$ cat src/rtl/frankie_io_pkg.sv
// Shared widths and typedefs for the Frankie core I/O bridge.
package frankie_io_pkg;
  localparam int unsigned WORD_W        = 16;
  localparam int unsigned IO_FIFO_DEPTH = 4;
  localparam int unsigned PTR_W         = $clog2(IO_FIFO_DEPTH);
  localparam int unsigned CNT_W         = PTR_W + 1;

  typedef logic [PTR_W-1:0] ptr_t;
  typedef logic [CNT_W-1:0] cnt_t;
endpackage

$ cat src/rtl/frankie_io_bridge_if.sv
// Handshake and core-port bundle of the I/O bridge; counts are exported for observation.
interface frankie_io_bridge_if
  import frankie_io_pkg::*;
#(
  parameter int unsigned WIDTH = WORD_W
) ();
  logic [WIDTH-1:0] ext_in_data;
  logic             ext_in_valid;
  logic             ext_in_ready;
  logic [WIDTH-1:0] io_in;
  logic             io_in_avail;
  logic             io_rd;
  logic [WIDTH-1:0] io_out;
  logic             io_wr;
  logic             io_out_full;
  logic [WIDTH-1:0] ext_out_data;
  logic             ext_out_valid;
  logic             ext_out_ready;
  logic             err_ovf;
  logic             err_udf;
  cnt_t             in_count;
  cnt_t             out_count;

  modport master (
    output ext_in_data, ext_in_valid, io_rd, io_out, io_wr, ext_out_ready,
    input  ext_in_ready, io_in, io_in_avail, io_out_full, ext_out_data, ext_out_valid,
    input  err_ovf, err_udf, in_count, out_count
  );

  modport slave (
    input  ext_in_data, ext_in_valid, io_rd, io_out, io_wr, ext_out_ready,
    output ext_in_ready, io_in, io_in_avail, io_out_full, ext_out_data, ext_out_valid,
    output err_ovf, err_udf, in_count, out_count
  );
endinterface

$ cat src/rtl/frankie_io_fifo.sv
// Circular FIFO with registered count; head reads 0 whenever the FIFO is empty.
module frankie_io_fifo #(
  parameter int unsigned WIDTH = 16,
  parameter int unsigned DEPTH = 4
) (
  input  logic                     clock,
  input  logic                     reset,
  input  logic                     push,
  input  logic                     pop,
  input  logic [WIDTH-1:0]         wdata,
  output logic                     empty,
  output logic                     full,
  output logic [WIDTH-1:0]         head,
  output logic [$clog2(DEPTH):0]   count
);
  localparam int unsigned PTR_W = $clog2(DEPTH);
  localparam int unsigned CNT_W = PTR_W + 1;

  logic [WIDTH-1:0] mem_q [DEPTH];
  logic [WIDTH-1:0] mem_d [DEPTH];
  logic [PTR_W-1:0] wr_ptr_q, wr_ptr_d, rd_ptr_q, rd_ptr_d;
  logic [CNT_W-1:0] count_q, count_d;
  logic             do_push, do_pop;

  assign empty   = (count_q == '0);
  assign full    = (count_q == CNT_W'(DEPTH));
  assign head    = empty ? '0 : mem_q[rd_ptr_q];
  assign count   = count_q;
  assign do_push = push & ~full;
  assign do_pop  = pop & ~empty;

  // Pointers wrap naturally because DEPTH is a power of two.
  always_comb begin
    mem_d    = mem_q;
    wr_ptr_d = wr_ptr_q;
    rd_ptr_d = rd_ptr_q;
    count_d  = count_q;
    if (do_push) begin
      mem_d[wr_ptr_q] = wdata;
      wr_ptr_d        = wr_ptr_q + PTR_W'(1);
    end
    if (do_pop) begin
      rd_ptr_d = rd_ptr_q + PTR_W'(1);
    end
    case ({do_push, do_pop})
      2'b10:   count_d = count_q + CNT_W'(1);
      2'b01:   count_d = count_q - CNT_W'(1);
      default: count_d = count_q;
    endcase
  end

  always_ff @(posedge clock or negedge reset) begin
    if (!reset) begin
      wr_ptr_q <= '0;
      rd_ptr_q <= '0;
      count_q  <= '0;
    end else begin
      wr_ptr_q <= wr_ptr_d;
      rd_ptr_q <= rd_ptr_d;
      count_q  <= count_d;
    end
  end

  // Storage needs no reset: head is masked while empty.
  always_ff @(posedge clock) begin
    mem_q <= mem_d;
  end
endmodule

$ cat src/rtl/frankie_io_bridge.sv
// Buffered bridge between the Frankie core I/O port and external valid/ready streams.
module frankie_io_bridge
  import frankie_io_pkg::*;
#(
  parameter int unsigned WIDTH = WORD_W,
  parameter int unsigned DEPTH = IO_FIFO_DEPTH
) (
  input  logic                clock,
  input  logic                reset,
  frankie_io_bridge_if.slave  bus
);
  logic in_push, in_pop, in_empty, in_full;
  logic out_push, out_pop, out_empty, out_full;
  logic err_ovf_q, err_ovf_d, err_udf_q, err_udf_d;

  // Ready is held low during reset so no handshake completes on a reset edge.
  assign bus.ext_in_ready  = ~in_full & reset;
  assign in_push           = bus.ext_in_valid & bus.ext_in_ready;
  assign in_pop            = bus.io_rd & ~in_empty;
  assign out_push          = bus.io_wr & ~out_full;
  assign out_pop           = ~out_empty & bus.ext_out_ready;

  assign bus.io_in_avail   = ~in_empty;
  assign bus.io_out_full   = out_full;
  assign bus.ext_out_valid = ~out_empty;
  assign bus.err_ovf       = err_ovf_q;
  assign bus.err_udf       = err_udf_q;

  frankie_io_fifo #(.WIDTH(WIDTH), .DEPTH(DEPTH)) u_in_fifo (
    .clock (clock),
    .reset (reset),
    .push  (in_push),
    .pop   (in_pop),
    .wdata (bus.ext_in_data),
    .empty (in_empty),
    .full  (in_full),
    .head  (bus.io_in),
    .count (bus.in_count)
  );

  frankie_io_fifo #(.WIDTH(WIDTH), .DEPTH(DEPTH)) u_out_fifo (
    .clock (clock),
    .reset (reset),
    .push  (out_push),
    .pop   (out_pop),
    .wdata (bus.io_out),
    .empty (out_empty),
    .full  (out_full),
    .head  (bus.ext_out_data),
    .count (bus.out_count)
  );

  // Sticky error flags, cleared only by reset.
  always_comb begin
    err_ovf_d = err_ovf_q | (bus.io_wr & out_full);
    err_udf_d = err_udf_q | (bus.io_rd & in_empty);
  end

  always_ff @(posedge clock or negedge reset) begin
    if (!reset) begin
      err_ovf_q <= 1'b0;
      err_udf_q <= 1'b0;
    end else begin
      err_ovf_q <= err_ovf_d;
      err_udf_q <= err_udf_d;
    end
  end
endmodule

$ cat src/flat_wrapper.sv
// flat-port wrapper written by rule: the top's interface ports become plain ports
module frankie_io_bridge_flat import frankie_io_pkg::*;
#(
  parameter int unsigned WIDTH = WORD_W,
  parameter int unsigned DEPTH = IO_FIFO_DEPTH
)
  (clock, reset, bus_ext_in_data, bus_ext_in_valid, bus_io_rd, bus_io_out, bus_io_wr, bus_ext_out_ready, bus_ext_in_ready, bus_io_in, bus_io_in_avail, bus_io_out_full, bus_ext_out_data, bus_ext_out_valid, bus_err_ovf, bus_err_udf, bus_in_count, bus_out_count);
  frankie_io_bridge_if #(.WIDTH(WIDTH)) bus_i ();
  input  logic clock;
  input  logic reset;
  input wire logic [$bits(bus_i.ext_in_data)-1:0] bus_ext_in_data;
  input wire logic [$bits(bus_i.ext_in_valid)-1:0] bus_ext_in_valid;
  input wire logic [$bits(bus_i.io_rd)-1:0] bus_io_rd;
  input wire logic [$bits(bus_i.io_out)-1:0] bus_io_out;
  input wire logic [$bits(bus_i.io_wr)-1:0] bus_io_wr;
  input wire logic [$bits(bus_i.ext_out_ready)-1:0] bus_ext_out_ready;
  output wire logic [$bits(bus_i.ext_in_ready)-1:0] bus_ext_in_ready;
  output wire logic [$bits(bus_i.io_in)-1:0] bus_io_in;
  output wire logic [$bits(bus_i.io_in_avail)-1:0] bus_io_in_avail;
  output wire logic [$bits(bus_i.io_out_full)-1:0] bus_io_out_full;
  output wire logic [$bits(bus_i.ext_out_data)-1:0] bus_ext_out_data;
  output wire logic [$bits(bus_i.ext_out_valid)-1:0] bus_ext_out_valid;
  output wire logic [$bits(bus_i.err_ovf)-1:0] bus_err_ovf;
  output wire logic [$bits(bus_i.err_udf)-1:0] bus_err_udf;
  output wire logic [$bits(bus_i.in_count)-1:0] bus_in_count;
  output wire logic [$bits(bus_i.out_count)-1:0] bus_out_count;
  assign bus_i.ext_in_data = bus_ext_in_data;
  assign bus_i.ext_in_valid = bus_ext_in_valid;
  assign bus_i.io_rd = bus_io_rd;
  assign bus_i.io_out = bus_io_out;
  assign bus_i.io_wr = bus_io_wr;
  assign bus_i.ext_out_ready = bus_ext_out_ready;
  assign bus_ext_in_ready = bus_i.ext_in_ready;
  assign bus_io_in = bus_i.io_in;
  assign bus_io_in_avail = bus_i.io_in_avail;
  assign bus_io_out_full = bus_i.io_out_full;
  assign bus_ext_out_data = bus_i.ext_out_data;
  assign bus_ext_out_valid = bus_i.ext_out_valid;
  assign bus_err_ovf = bus_i.err_ovf;
  assign bus_err_udf = bus_i.err_udf;
  assign bus_in_count = bus_i.in_count;
  assign bus_out_count = bus_i.out_count;
  frankie_io_bridge #(.WIDTH(WIDTH), .DEPTH(DEPTH)) u_core (.clock(clock), .reset(reset), .bus(bus_i));
endmodule
$ cat config.mk
export PLATFORM = asap7
export DESIGN_NAME = frankie_io_bridge_flat
export DESIGN_NICKNAME = d
export VERILOG_FILES = /design/src/rtl/frankie_io_pkg.sv /design/src/rtl/frankie_io_bridge_if.sv /design/src/rtl/frankie_io_fifo.sv /design/src/rtl/frankie_io_bridge.sv /design/src/flat_wrapper.sv
export SDC_FILE = /design/constraint.sdc
export NUM_CORES = 1
export LEC_CHECK = 0
export BUFFER_PORTS_ARGS = -buffer_cell BUFx3_ASAP7_75t_R
export CORE_MARGIN = 1.2
export CORE_UTILIZATION = 55
export CORNER = BC
export DETAILED_ROUTE_END_ITERATION = 8
export GPL_TIMING_DRIVEN = 0
export PLACE_DENSITY = 0.77
export RECOVER_POWER = 100
export SETUP_SLACK_MARGIN = 20.0
export SLEW_MARGIN = 20
export SYNTH_ARGS = -nofsm -noshare
export SYNTH_HDL_FRONTEND = slang
export SYNTH_SLANG_ARGS = --single-unit
$ cat constraint.sdc
# times in ps, capacitances in fF
create_clock -name clock -period 450 [get_ports clock]
set_clock_uncertainty 5 [all_clocks]
set_input_delay 67.5 -clock clock [delete_from_list [all_inputs] [get_ports clock]]
set_output_delay 67.5 -clock clock [all_outputs]
set_load 10 [all_outputs]
==> impl_metrics.yaml, run 1 <==
clock_tree:
  clk_path_buf_depth: 2
  clock_latency_ps: 62
  cts_tree: "built"
  clkSinkCount: 144
  ctsHtreeMaxLevel: 4
  cts_setup_buffers: 0
  clkTransAtPathRegs_ps: 13
  cts_repair_resize_count: 0
  clock_tree_root_buffer_cell: "BUFx4_ASAP7_75t_R"
  cts-buffers-inserted: 17
floorplanning:
  initial_core_util_pct: 56.2
  floorplan.die_area_um2: 251
  core_area_um2: 176
  die_width_um: 15.8
  fp.dieH_um: 15.8
  placementRows: 49
  ioPinCount: 82
critical_path:
  r2r_setup_slk_ps: 223
  worstPathRequired_ps: 378
  worst_r2r_endpoint: "u_core.u_in_fifo.mem_q[45]"
  critPathLaunchType: "flip-flop"
  nature_of_the_critical_path_endpoint: "output port"
  timing.reg2reg.worst_path_depth: 7
  criticalPathCategory: "reg2out"
  regToRegStartpoint: "u_core.u_in_fifo.count[0]"
  data_arrival_critical_path_ps: 276
  worstPathMaxFanout: 10
sta:
  slew_headroom_pct: 79.4
  grt_setup_unrepaired: "no"
  worstMarginPinSlew_ps: 65.8
  fmax_mhz: 2870
  period_needed_ps: 348
  finalSetupViolCount: 0
  tns_ps: 0
  hold_violations: 0
  slew_violations: 0
  period_share_pct: 77.4
synth:
  yosys.cell_count.top_type: "DFFHQNx1_ASAP7_75t_R"
  netlist_instances: 768
  synth.yosys.seq_area_share_pct: 43.7
  avgSynthCellArea_um2: 0.129
  synth_top_flop_cell: "DFFHQNx1_ASAP7_75t_R"
  yosys-top-cells-count: "DFFHQNx1_ASAP7_75t_R (128), NAND2x1_ASAP7_75t_R (105), INVx1_ASAP7_75t_R (82), AO21x1_ASAP7_75t_R (80), OA211x2_ASAP7_75t_R (72)"
  synthesis.yosys.warnings: 1
  synthTopCellsByArea: "DFFHQNx1_ASAP7_75t_R (38%), NAND2x1_ASAP7_75t_R (9.3%), OA211x2_ASAP7_75t_R (8.5%)"
  netlist.top_cell.by_area: "DFFHQNx1_ASAP7_75t_R"
  synthesized_flop_and_latch_total: 144
  syn_area_um2: 99.2
  synth_top_cell_area_share_pct: 37.6
  synth_async_sr_flop_share_pct: 11.1
  synthDistinctLibCells: 30
final_layout:
  n_antenna_cell: 0
  share_of_final_layout_standard_cells_stronger_than_drive_strength_1_pct: 38.7
  nNetsFinal: 921
  instances_no_fill: 993
  area_growth_pct: 14.8
pwr:
  leakage_power_of_the_design_nw: 68.6
  ir_worst_vdd_uv: 5940
  power_density_nw_per_um2: 29300
worst_hold_path:
  min_to: "u_core.u_out_fifo.mem_q[60]"
  min_from: "bus_io_out[12]"
  holdCritPathClass: "in2reg"
  min_path_cells: 2
placement:
  gpl.final_weighted_congestion: 0.555
  place.detailed.hpwl_um: 1490
  io_buffer_count: 80
  placed_cells_incl_taps: 961
global_routing:
  grtUsageTotal_pct: 10.2
  grt_start_max_net_pins: 21
  grt_pass1_vias: 6704
  grt_pass1_wl_um: 3270
  grt_overflow_total: 0
route:
  detailroute.via_count: 7199
  ant_nets: 0
  m2Wirelength_um: 739
  drc_violation_count_after_routing: 0
  drt-vias-per-instance: 7.25
  m3WireLength_um: 1060
  detail_route.iter0.violations: 129
  post_drt_wl_per_cell_um: 2.07
  wl_m4_um: 197
  routed_wirelength_um: 2060
  dr.pass1.iters: 4
run:
  timing.max_cap.violations: 0
status:
  run_status: "complete, no violations"
[flip-flops by register name (all words and copies together), names as in the netlist]
register	cells
u_core.u_in_fifo.mem_q	64
u_core.u_out_fifo.mem_q	64
u_core.u_in_fifo.count	3
u_core.u_out_fifo.count	3
u_core.u_in_fifo.rd_ptr_q	2
u_core.u_in_fifo.wr_ptr_q	2
u_core.u_out_fifo.rd_ptr_q	2
u_core.u_out_fifo.wr_ptr_q	2
u_core.bus.err_ovf	1
u_core.bus.err_udf	1
[worst max-delay path by stage]
stage               cells after the start                  end  slack (ps)                  startpoint
floorplan                               6         bus_io_in[0]         193   u_core.u_in_fifo.count[2]
global placement                        5  bus_ext_out_data[8]         184  u_core.u_out_fifo.count[0]
detailed placement                      5  bus_ext_out_data[8]         184  u_core.u_out_fifo.count[0]
CTS                                     5  bus_ext_out_data[8]         117  u_core.u_out_fifo.count[0]
global route                            7         bus_io_in[0]          91   u_core.u_in_fifo.count[0]
finish                                  7         bus_io_in[0]         102   u_core.u_in_fifo.count[0]
[critical path, cell delays in order, from the launching register on]
cell	delay, ps
DFFASRHQNx1_ASAP7_75t_R	38
BUFx2_ASAP7_75t_R	22
NAND2x1_ASAP7_75t_R	25
OR2x2_ASAP7_75t_R	22
BUFx2_ASAP7_75t_R	24
BUFx2_ASAP7_75t_R	30
OA21x2_ASAP7_75t_R	20
BUFx2_ASAP7_75t_R	25
[final cells by class]
cell class	instances	area, um2
well taps	98	2.86
clock inverters	8	0.758
multi-input cells	484	46.9
clock buffers	23	4.94
tie cells	16	0.700
inverters	84	3.70
fillers	938	62.6
repair buffers	81	6.46
plain buffers	55	4.21
flip-flops and latches	144	43.4
[layer usage]
layer	up-vias	GRT usage (%)	part of all wire, %
M7	-	0	0
M6	0	0	0
M5	0	2.82	3.0
M4	72	2.87	9.6
M3	479	22.5	51
M2	3871	21.2	36
M1	2777	-	-
[report_power, final]
part	total, mW	internal [mW]	leakage [nW]	switching, mW
combinational	1.73	0.753	41.9	0.977
sequential	1.08	0.919	21.4	0.165
clock	0.528	0.321	5.34	0.206
total	3.34	1.99	68.6	1.35
[cell families (layout without fill, tap and decap cells)]
group	count (synthesis)	count (layout)	synth area share [%]
flops	144	144	43.7
compound gates	249	249	25.8
other cells	1	16	0.0441
simple gates	226	226	20.2
xor+xnor	9	9	1.45
buf+inv	139	251	8.74
[cell usage in the layout, fill, tap and decap left out, types with 4 or more instances in the layout]
cell and count:
BUFx10_ASAP7_75t_R 16, DFFHQNx1_ASAP7_75t_R 128, OR3x1_ASAP7_75t_R 4, TIEHIx1_ASAP7_75t_R 16, DFFASRHQNx1_ASAP7_75t_R 16, BUFx2_ASAP7_75t_R 92
INVx1_ASAP7_75t_R 82, NAND2x1_ASAP7_75t_R 109, OA211x2_ASAP7_75t_R 72, AND2x2_ASAP7_75t_R 4, AO21x1_ASAP7_75t_R 80, OA21x2_ASAP7_75t_R 69
AND3x1_ASAP7_75t_R 53, NOR2x1_ASAP7_75t_R 50, XNOR2x2_ASAP7_75t_R 8, BUFx3_ASAP7_75t_R 42, AO21x2_ASAP7_75t_R 19
[timing repair]
action / 4_1_cts / 5_1_grt
endpoints found under the hold margin: 0 / 2
setup endpoints to repair: 0 / 0
hold buffers: 0 / 1
[stage by stage]
stage	setup slack (ps)	instance area [um2]	hold WS (ps)	total power [mW]	util (%)
5_1_grt	91.0	114	10.3	3.43	64.5
6_report	102	114	13.8	3.34	64.5
3_3_place_gp	184	110	31.9	2.87	62.2
2_1_floorplan	193	99.9	30.9	2.57	-
3_5_place_dp	184	110	32.7	2.88	62.2
4_1_cts	117	115	1.47	3.41	65.4
(Power assumes the default switching activity.)
==> inputs of run 2 (changes only) <==
--- a/config.mk
+++ b/config.mk
@@ -5,13 +5,14 @@
 export SDC_FILE = /design/constraint.sdc
 export NUM_CORES = 1
 export LEC_CHECK = 0
+export ABC_AREA = 1
 export BUFFER_PORTS_ARGS = -buffer_cell BUFx3_ASAP7_75t_R
 export CORE_MARGIN = 1.2
-export CORE_UTILIZATION = 55
+export CORE_UTILIZATION = 54
 export CORNER = BC
 export DETAILED_ROUTE_END_ITERATION = 8
 export GPL_TIMING_DRIVEN = 0
-export PLACE_DENSITY = 0.77
+export PLACE_DENSITY = 0.79
 export RECOVER_POWER = 100
 export SETUP_SLACK_MARGIN = 20.0
 export SLEW_MARGIN = 20
==> constraint.sdc (replaced) <==
# times in ps, capacitances in fF
create_clock -name clock -period 310 [get_ports clock]
set_clock_uncertainty 5 [all_clocks]
set_input_delay 46.5 -clock clock [delete_from_list [all_inputs] [get_ports clock]]
set_output_delay 46.5 -clock clock [all_outputs]
set_load 10 [all_outputs]
==> impl_metrics.yaml, run 2 <==
status:
  run_status: "complete, no violations"
floorplanning:
  initial_core_util_pct: 55.1
  placementRows: 50
  fp.dieH_um: 16.1
  die_width_um: 16.1
  ioPinCount: 82
  floorplan.die_area_um2: 259
  core_area_um2: 184
synth:
  synthesized_flop_and_latch_total: 144
  syn_area_um2: 101
  avgSynthCellArea_um2: 0.130
  synth_top_cell_area_share_pct: 36.9
  synth_top_flop_cell: "DFFHQNx1_ASAP7_75t_R"
  yosys.cell_count.top_type: "AO21x1_ASAP7_75t_R"
  synth.yosys.seq_area_share_pct: 42.9
  synthDistinctLibCells: 26
  synthTopCellsByArea: "DFFHQNx1_ASAP7_75t_R (37%), OAI21x1_ASAP7_75t_R (12%), AO21x1_ASAP7_75t_R (11%)"
  netlist_instances: 780
  netlist.top_cell.by_area: "DFFHQNx1_ASAP7_75t_R"
  synthesis.yosys.warnings: 1
  synth_async_sr_flop_share_pct: 11.1
  yosys-top-cells-count: "AO21x1_ASAP7_75t_R (131), DFFHQNx1_ASAP7_75t_R (128), NAND2x1_ASAP7_75t_R (121), INVx1_ASAP7_75t_R (104), OAI21x1_ASAP7_75t_R (101)"
sta:
  tns_ps: 0
  slew_headroom_pct: 80.4
  grt_setup_unrepaired: "yes"
  finalSetupViolCount: 0
  finalHoldWorstSlack_ps: 2.59
  slew_violations: 0
  fmax_mhz: 3420
  period_needed_ps: 292
  worstMarginPinSlew_ps: 62.7
  period_share_pct: 94.3
  hold_violations: 0
final_layout:
  layout_commonest_cell: "AO21x1_ASAP7_75t_R"
  area_growth_pct: 20.0
  nNetsFinal: 978
  most-common-layout-cells: "AO21x1_ASAP7_75t_R (131), DFFHQNx1_ASAP7_75t_R (128), NAND2x1_ASAP7_75t_R (123)"
  share_of_final_layout_standard_cells_stronger_than_drive_strength_1_pct: 26.0
  top_regs: "u_core.u_in_fifo.mem_q x64, u_core.u_out_fifo.mem_q x64"
  n_antenna_cell: 0
clock_tree:
  cts_tree: "built"
  clkSinkCount: 144
  clock_tree_root_buffer_cell: "BUFx4_ASAP7_75t_R"
  clk_path_buf_depth: 2
  clkTransAtPathRegs_ps: 14
  ctsHtreeMaxLevel: 4
  clock_latency_ps: 62
  cts-buffers-inserted: 17
critical_path:
  cp_cell_sequence: "BUFx3, INVx3, BUFx2, AO21x1, AO21x1, AOI21x1, BUFx2"
  nature_of_the_critical_path_endpoint: "output port"
  data_arrival_critical_path_ps: 241
  slowest_delay_ps: 39
  worstPathRequired_ps: 259
  worstPathMaxFanout: 10
  criticalPathCategory: "reg2out"
  critical-path-slowest-cell: "DFFASRHQNx1_ASAP7_75t_R"
  critPathLaunchType: "flip-flop"
run:
  timing.max_cap.violations: 0
pwr:
  power_density_nw_per_um2: 41600
  ir_worst_vdd_uv: 11000
  leakage_power_of_the_design_nw: 67.2
route:
  drt-vias-per-instance: 6.64
  dr.pass1.iters: 4
  drc_violation_count_after_routing: 0
  routed_wirelength_um: 2020
  ant_nets: 0
  detailroute.via_count: 6997
  post_drt_wl_per_cell_um: 1.91
  detail_route.iter0.violations: 105
global_routing:
  grtUsageTotal_pct: 9.69
  grt_pass1_vias: 6564
  grt_overflow_total: 0
  grt_pass1_wl_um: 3230
  grt_start_max_net_pins: 18
placement:
  io_buffer_count: 81
  gpl.final_weighted_congestion: 0.556
  place.detailed.hpwl_um: 1410
worst_hold_path:
  holdCritPathClass: "in2reg"
-- run 2: where the power goes --
part / leakage (nW) / switching, mW / internal [mW]
registers: 21.5 / 0.223 / 1.33
logic: 40.4 / 1.71 / 1.02
clock network: 5.26 / 0.366 / 0.396
-- run 2: area by class of cell --
class | count | area, um2
multi-input combinational | 478 | 48.0
timing repair buffer | 126 | 9.91
buffer | 51 | 4.20
tap | 100 | 2.92
clock inverter | 14 | 3.81
tie | 16 | 0.700
fill | 988 | 62.2
inverter | 106 | 4.77
sequential | 144 | 43.4
clock buffer | 18 | 3.81
-- run 2: through the flow --
stage,instance area (um2),worst slack [ps],std cells,utilization (%),power [mW]
CTS,123,20.0,1052,67.0,5.17
detailed placement,112,44.5,976,60.9,4.36
floorplan,102,32.0,795,-,3.86
finish,121,17.8,1053,66.1,5.05
global route,121,10.0,1053,66.1,5.21
global placement,112,44.9,976,60.9,4.35
-- run 2: critical path, delay by kind of cell, from the launching register on --
kind	cells	cell delay [ps]
AOI/OAI and AO/OA	3	45
DFF	1	39
buffers and inverters	4	88
-- run 2: cell families (layout without fill, tap and decap cells) --
family,after synthesis,in the layout,share of synthesized area (%)
AOI/OAI and AO/OA,299,299,30.5
and+or+nand+nor,167,167,15.2
buffers and inverters,157,315,9.51
DFF,144,144,42.9
xor gates and xnor gates,12,12,1.90
other,1,16,0.0432
-- run 2: path summary, 6_finish.rpt --
check,startpoint,to,slack [ps],cells after the start
setup / recovery,u_core.u_out_fifo.rd_ptr_q[0],bus_ext_out_data[10],18,7
min in group asynchronous,reset,u_core.bus.err_ovf,11,3
max in group asynchronous,reset,u_core.u_in_fifo.rd_ptr_q[1],272,3
hold / removal,bus_ext_in_data[6],u_core.u_in_fifo.mem_q[22],3,3
hold reg to reg,u_core.u_out_fifo.mem_q[7],u_core.u_out_fifo.mem_q[7],29,1
setup reg to reg,u_core.u_out_fifo.count[1],u_core.u_out_fifo.mem_q[21],68,8
-- run 2: metal layers --
metal / track usage, % / share of wire, % / routed length (um)
M2: 21.9 / 39 / 782
M3: 19.7 / 49 / 994
M5: 3.01 / 3.7 / 74
M4: 2.48 / 8.1 / 163
M7: 0 / 0 / 0
M6: 0 / 0 / 0
-- run 2: timing repair --
action                     4_1_cts  5_1_grt
hold endpoints to repair       134        0
gates resized for setup         14       20
setup endpoints to repair       33       26
pin swaps                        1        2
hold buffers                    36        0
gates cloned                     0        0
setup buffers                    8        1
==> inputs of run 3 (changes only) <==
--- a/config.mk
+++ b/config.mk
@@ -14,6 +14,7 @@
 export GPL_TIMING_DRIVEN = 0
 export PLACE_DENSITY = 0.79
 export RECOVER_POWER = 100
+export REMOVE_ABC_BUFFERS = 1
 export SETUP_SLACK_MARGIN = 20.0
 export SLEW_MARGIN = 20
 export SYNTH_ARGS = -nofsm -noshare
==> impl_metrics.yaml, run 3 (synthesized netlist as in run 2, its figures left out) <==
global_routing:
  grt_start_max_net_pins: 34
  grtUsageTotal_pct: 8.61
  gr-usage-m3_pct: 17.7
  grt_overflow_total: 0
  grt_use_m4_pct: 2.81
  grt_pass1_wl_um: 2920
  grt.m2_usage_pct: 18.5
  grt_pass1_vias: 6317
  busiest_layer: "M2"
route:
  ant_nets: 0
  drt-vias-per-instance: 6.58
  detail_route.iter0.violations: 78
  post_drt_wl_per_cell_um: 1.76
  detailroute.via_count: 6662
  m2Wirelength_um: 687
  drc_violation_count_after_routing: 0
  dr.pass1.iters: 3
  wl_m4_um: 139
  m3WireLength_um: 891
  routed_wirelength_um: 1780
sta:
  fmax_mhz: 3470
  worstMarginPinSlew_ps: 214
  period_share_pct: 93.0
  period_needed_ps: 288
  grt_setup_unrepaired: "no"
  hold_violations: 0
  finalSetupViolCount: 0
  slew_headroom_pct: 33.2
  slew_violations: 0
clock_tree:
  cts-buffers-inserted: 17
  clock_tree_root_buffer_cell: "BUFx4_ASAP7_75t_R"
  clkTransAtPathRegs_ps: 12
  clkSinkCount: 144
  clock_latency_ps: 62
  ctsHtreeMaxLevel: 4
  clk_path_buf_depth: 2
  cts_tree: "built"
pwr:
  power_density_nw_per_um2: 43000
  ir_worst_vdd_uv: 11000
  switching_share_pct: 43.7
  leakage_power_of_the_design_nw: 64.9
  p_int_mw: 2.83
  p_switching_mw: 2.20
  power_frac_comb_pct: 53.0
  power.share.sequential_pct: 31.1
  share_of_power_burned_in_the_clock_network_pct: 16.0
critical_path:
  slowest_delay_ps: 54
  cp_cell_sequence: "NAND2x1, NOR2x2, BUFx6f, AOI21x1, BUFx2"
  critPathLaunchType: "flip-flop"
  criticalPathCategory: "reg2out"
  data_arrival_critical_path_ps: 237
  critical-path-slowest-cell: "DFFASRHQNx1_ASAP7_75t_R"
  worstPathMaxFanout: 9
  nature_of_the_critical_path_endpoint: "output port"
  worstPathRequired_ps: 259
placement:
  post_dp_cell_area_um2: 108
  gpl.final_weighted_congestion: 0.540
  io_buffer_count: 81
  place.detailed.hpwl_um: 1100
final_layout:
  post_layout_inst_area_um2: 117
  area_growth_pct: 15.7
  seqCellArea_um2: 43.4
  top_regs: "u_core.u_in_fifo.mem_q x64, u_core.u_out_fifo.mem_q x64"
  n_antenna_cell: 0
  most-common-layout-cells: "AO21x1_ASAP7_75t_R (131), DFFHQNx1_ASAP7_75t_R (128), NAND2x1_ASAP7_75t_R (122)"
  area_of_the_multi_input_gates_um2: 48.1
  utilization_pct: 63.8
  nNetsFinal: 938
  share_of_final_layout_standard_cells_stronger_than_drive_strength_1_pct: 23.3
  layout.filler_cells: 966
  layout_commonest_cell: "AO21x1_ASAP7_75t_R"
status:
  run_status: "complete, no violations"
floorplanning:
  placementRows: 50
  ioPinCount: 82
  fp.dieH_um: 16.1
  initial_core_util_pct: 55.1
  floorplan.die_area_um2: 259
  core_area_um2: 184
  die_width_um: 16.1
worst_hold_path:
  holdCritPathClass: "in2reg"
run:
  timing.max_cap.violations: 0
==> run 3: changes by cell type in the layout (fill, tap and decap cells not counted), sizes merged <==
cell	delta
BUF	-34
CKINVDC	-10
INV	+4
==> run 3: routing by layer <==
layer,vias to the layer above,share of wire (%)
M3,290,50
M2,3567,39
M7,-,0
M6,0,0
M4,70,7.8
M1,2735,-
M5,0,3.5
==> run 3: final timing paths <==
path / from / end / slack, ps / cells after the start
worst max-delay path: u_core.u_in_fifo.count[1] / bus_io_in[10] / 22 / 5
worst min-delay path: bus_ext_in_data[7] / u_core.u_in_fifo.mem_q[23] / 3 / 3
worst max register to register: u_core.u_in_fifo.count[1] / u_core.u_in_fifo.mem_q[38] / 38 / 7
worst min register to register: u_core.u_out_fifo.mem_q[9] / u_core.u_out_fifo.mem_q[9] / 29 / 1
max in group asynchronous: reset / u_core.u_in_fifo.wr_ptr_q[0] / 269 / 3
min in group asynchronous: reset / u_core.u_out_fifo.count[2] / 11 / 3
==> run 3: metrics by stage <==
step / setup slack (ps) / hold slack, ps / power, mW / instances / TNS, ps
floorplan: -10.1 / 24.6 / 3.78 / 744 / -301
global placement: -74.2 / 29.1 / 4.27 / 925 / -2228
detailed placement: -73.3 / 29.4 / 4.29 / 930 / -2205
CTS: 20.0 / 0.0121 / 5.15 / 1010 / 0
global route: 11.0 / 0.865 / 5.19 / 1013 / 0
finish: 21.8 / 3.26 / 5.04 / 1013 / 0
==> run 3: area by class of cell <==
class | count | area share, %
Clock buffer | 24 | 4.56
Inverter | 106 | 4.08
Tap cell | 100 | 2.49
Sequential cell | 144 | 37.0
Multi-Input combinational cell | 478 | 41.1
Clock inverter | 8 | 0.610
Timing Repair Buffer | 137 | 9.57
Tie cell | 16 | 0.597
==> run 3: timing repair <==
action,4_1_cts,5_1_grt
setup buffers,13,1
hold endpoints to repair,139,0
gates resized for setup,13,1
pin swaps,2,0
endpoints found under the setup margin,87,16
hold buffers,35,0
==> run 3: power groups by stage <==
stage               sequential [mW]  combinational, mW  clock [mW]
global route                   1.59               2.78       0.832
global placement               1.67               2.60           0
detailed placement             1.67               2.62           0
floorplan                      1.63               2.15           0
CTS                            1.57               2.77       0.813
finish                         1.56               2.67       0.804
==> run 3: critical path: cells and delay by family (launching register included) <==
kind | cells | cell delay, ps
AOI/OAI and AO/OA | 1 | 12
and+or+nand+nor | 2 | 55
DFF | 1 | 54
buffers and inverters | 2 | 48
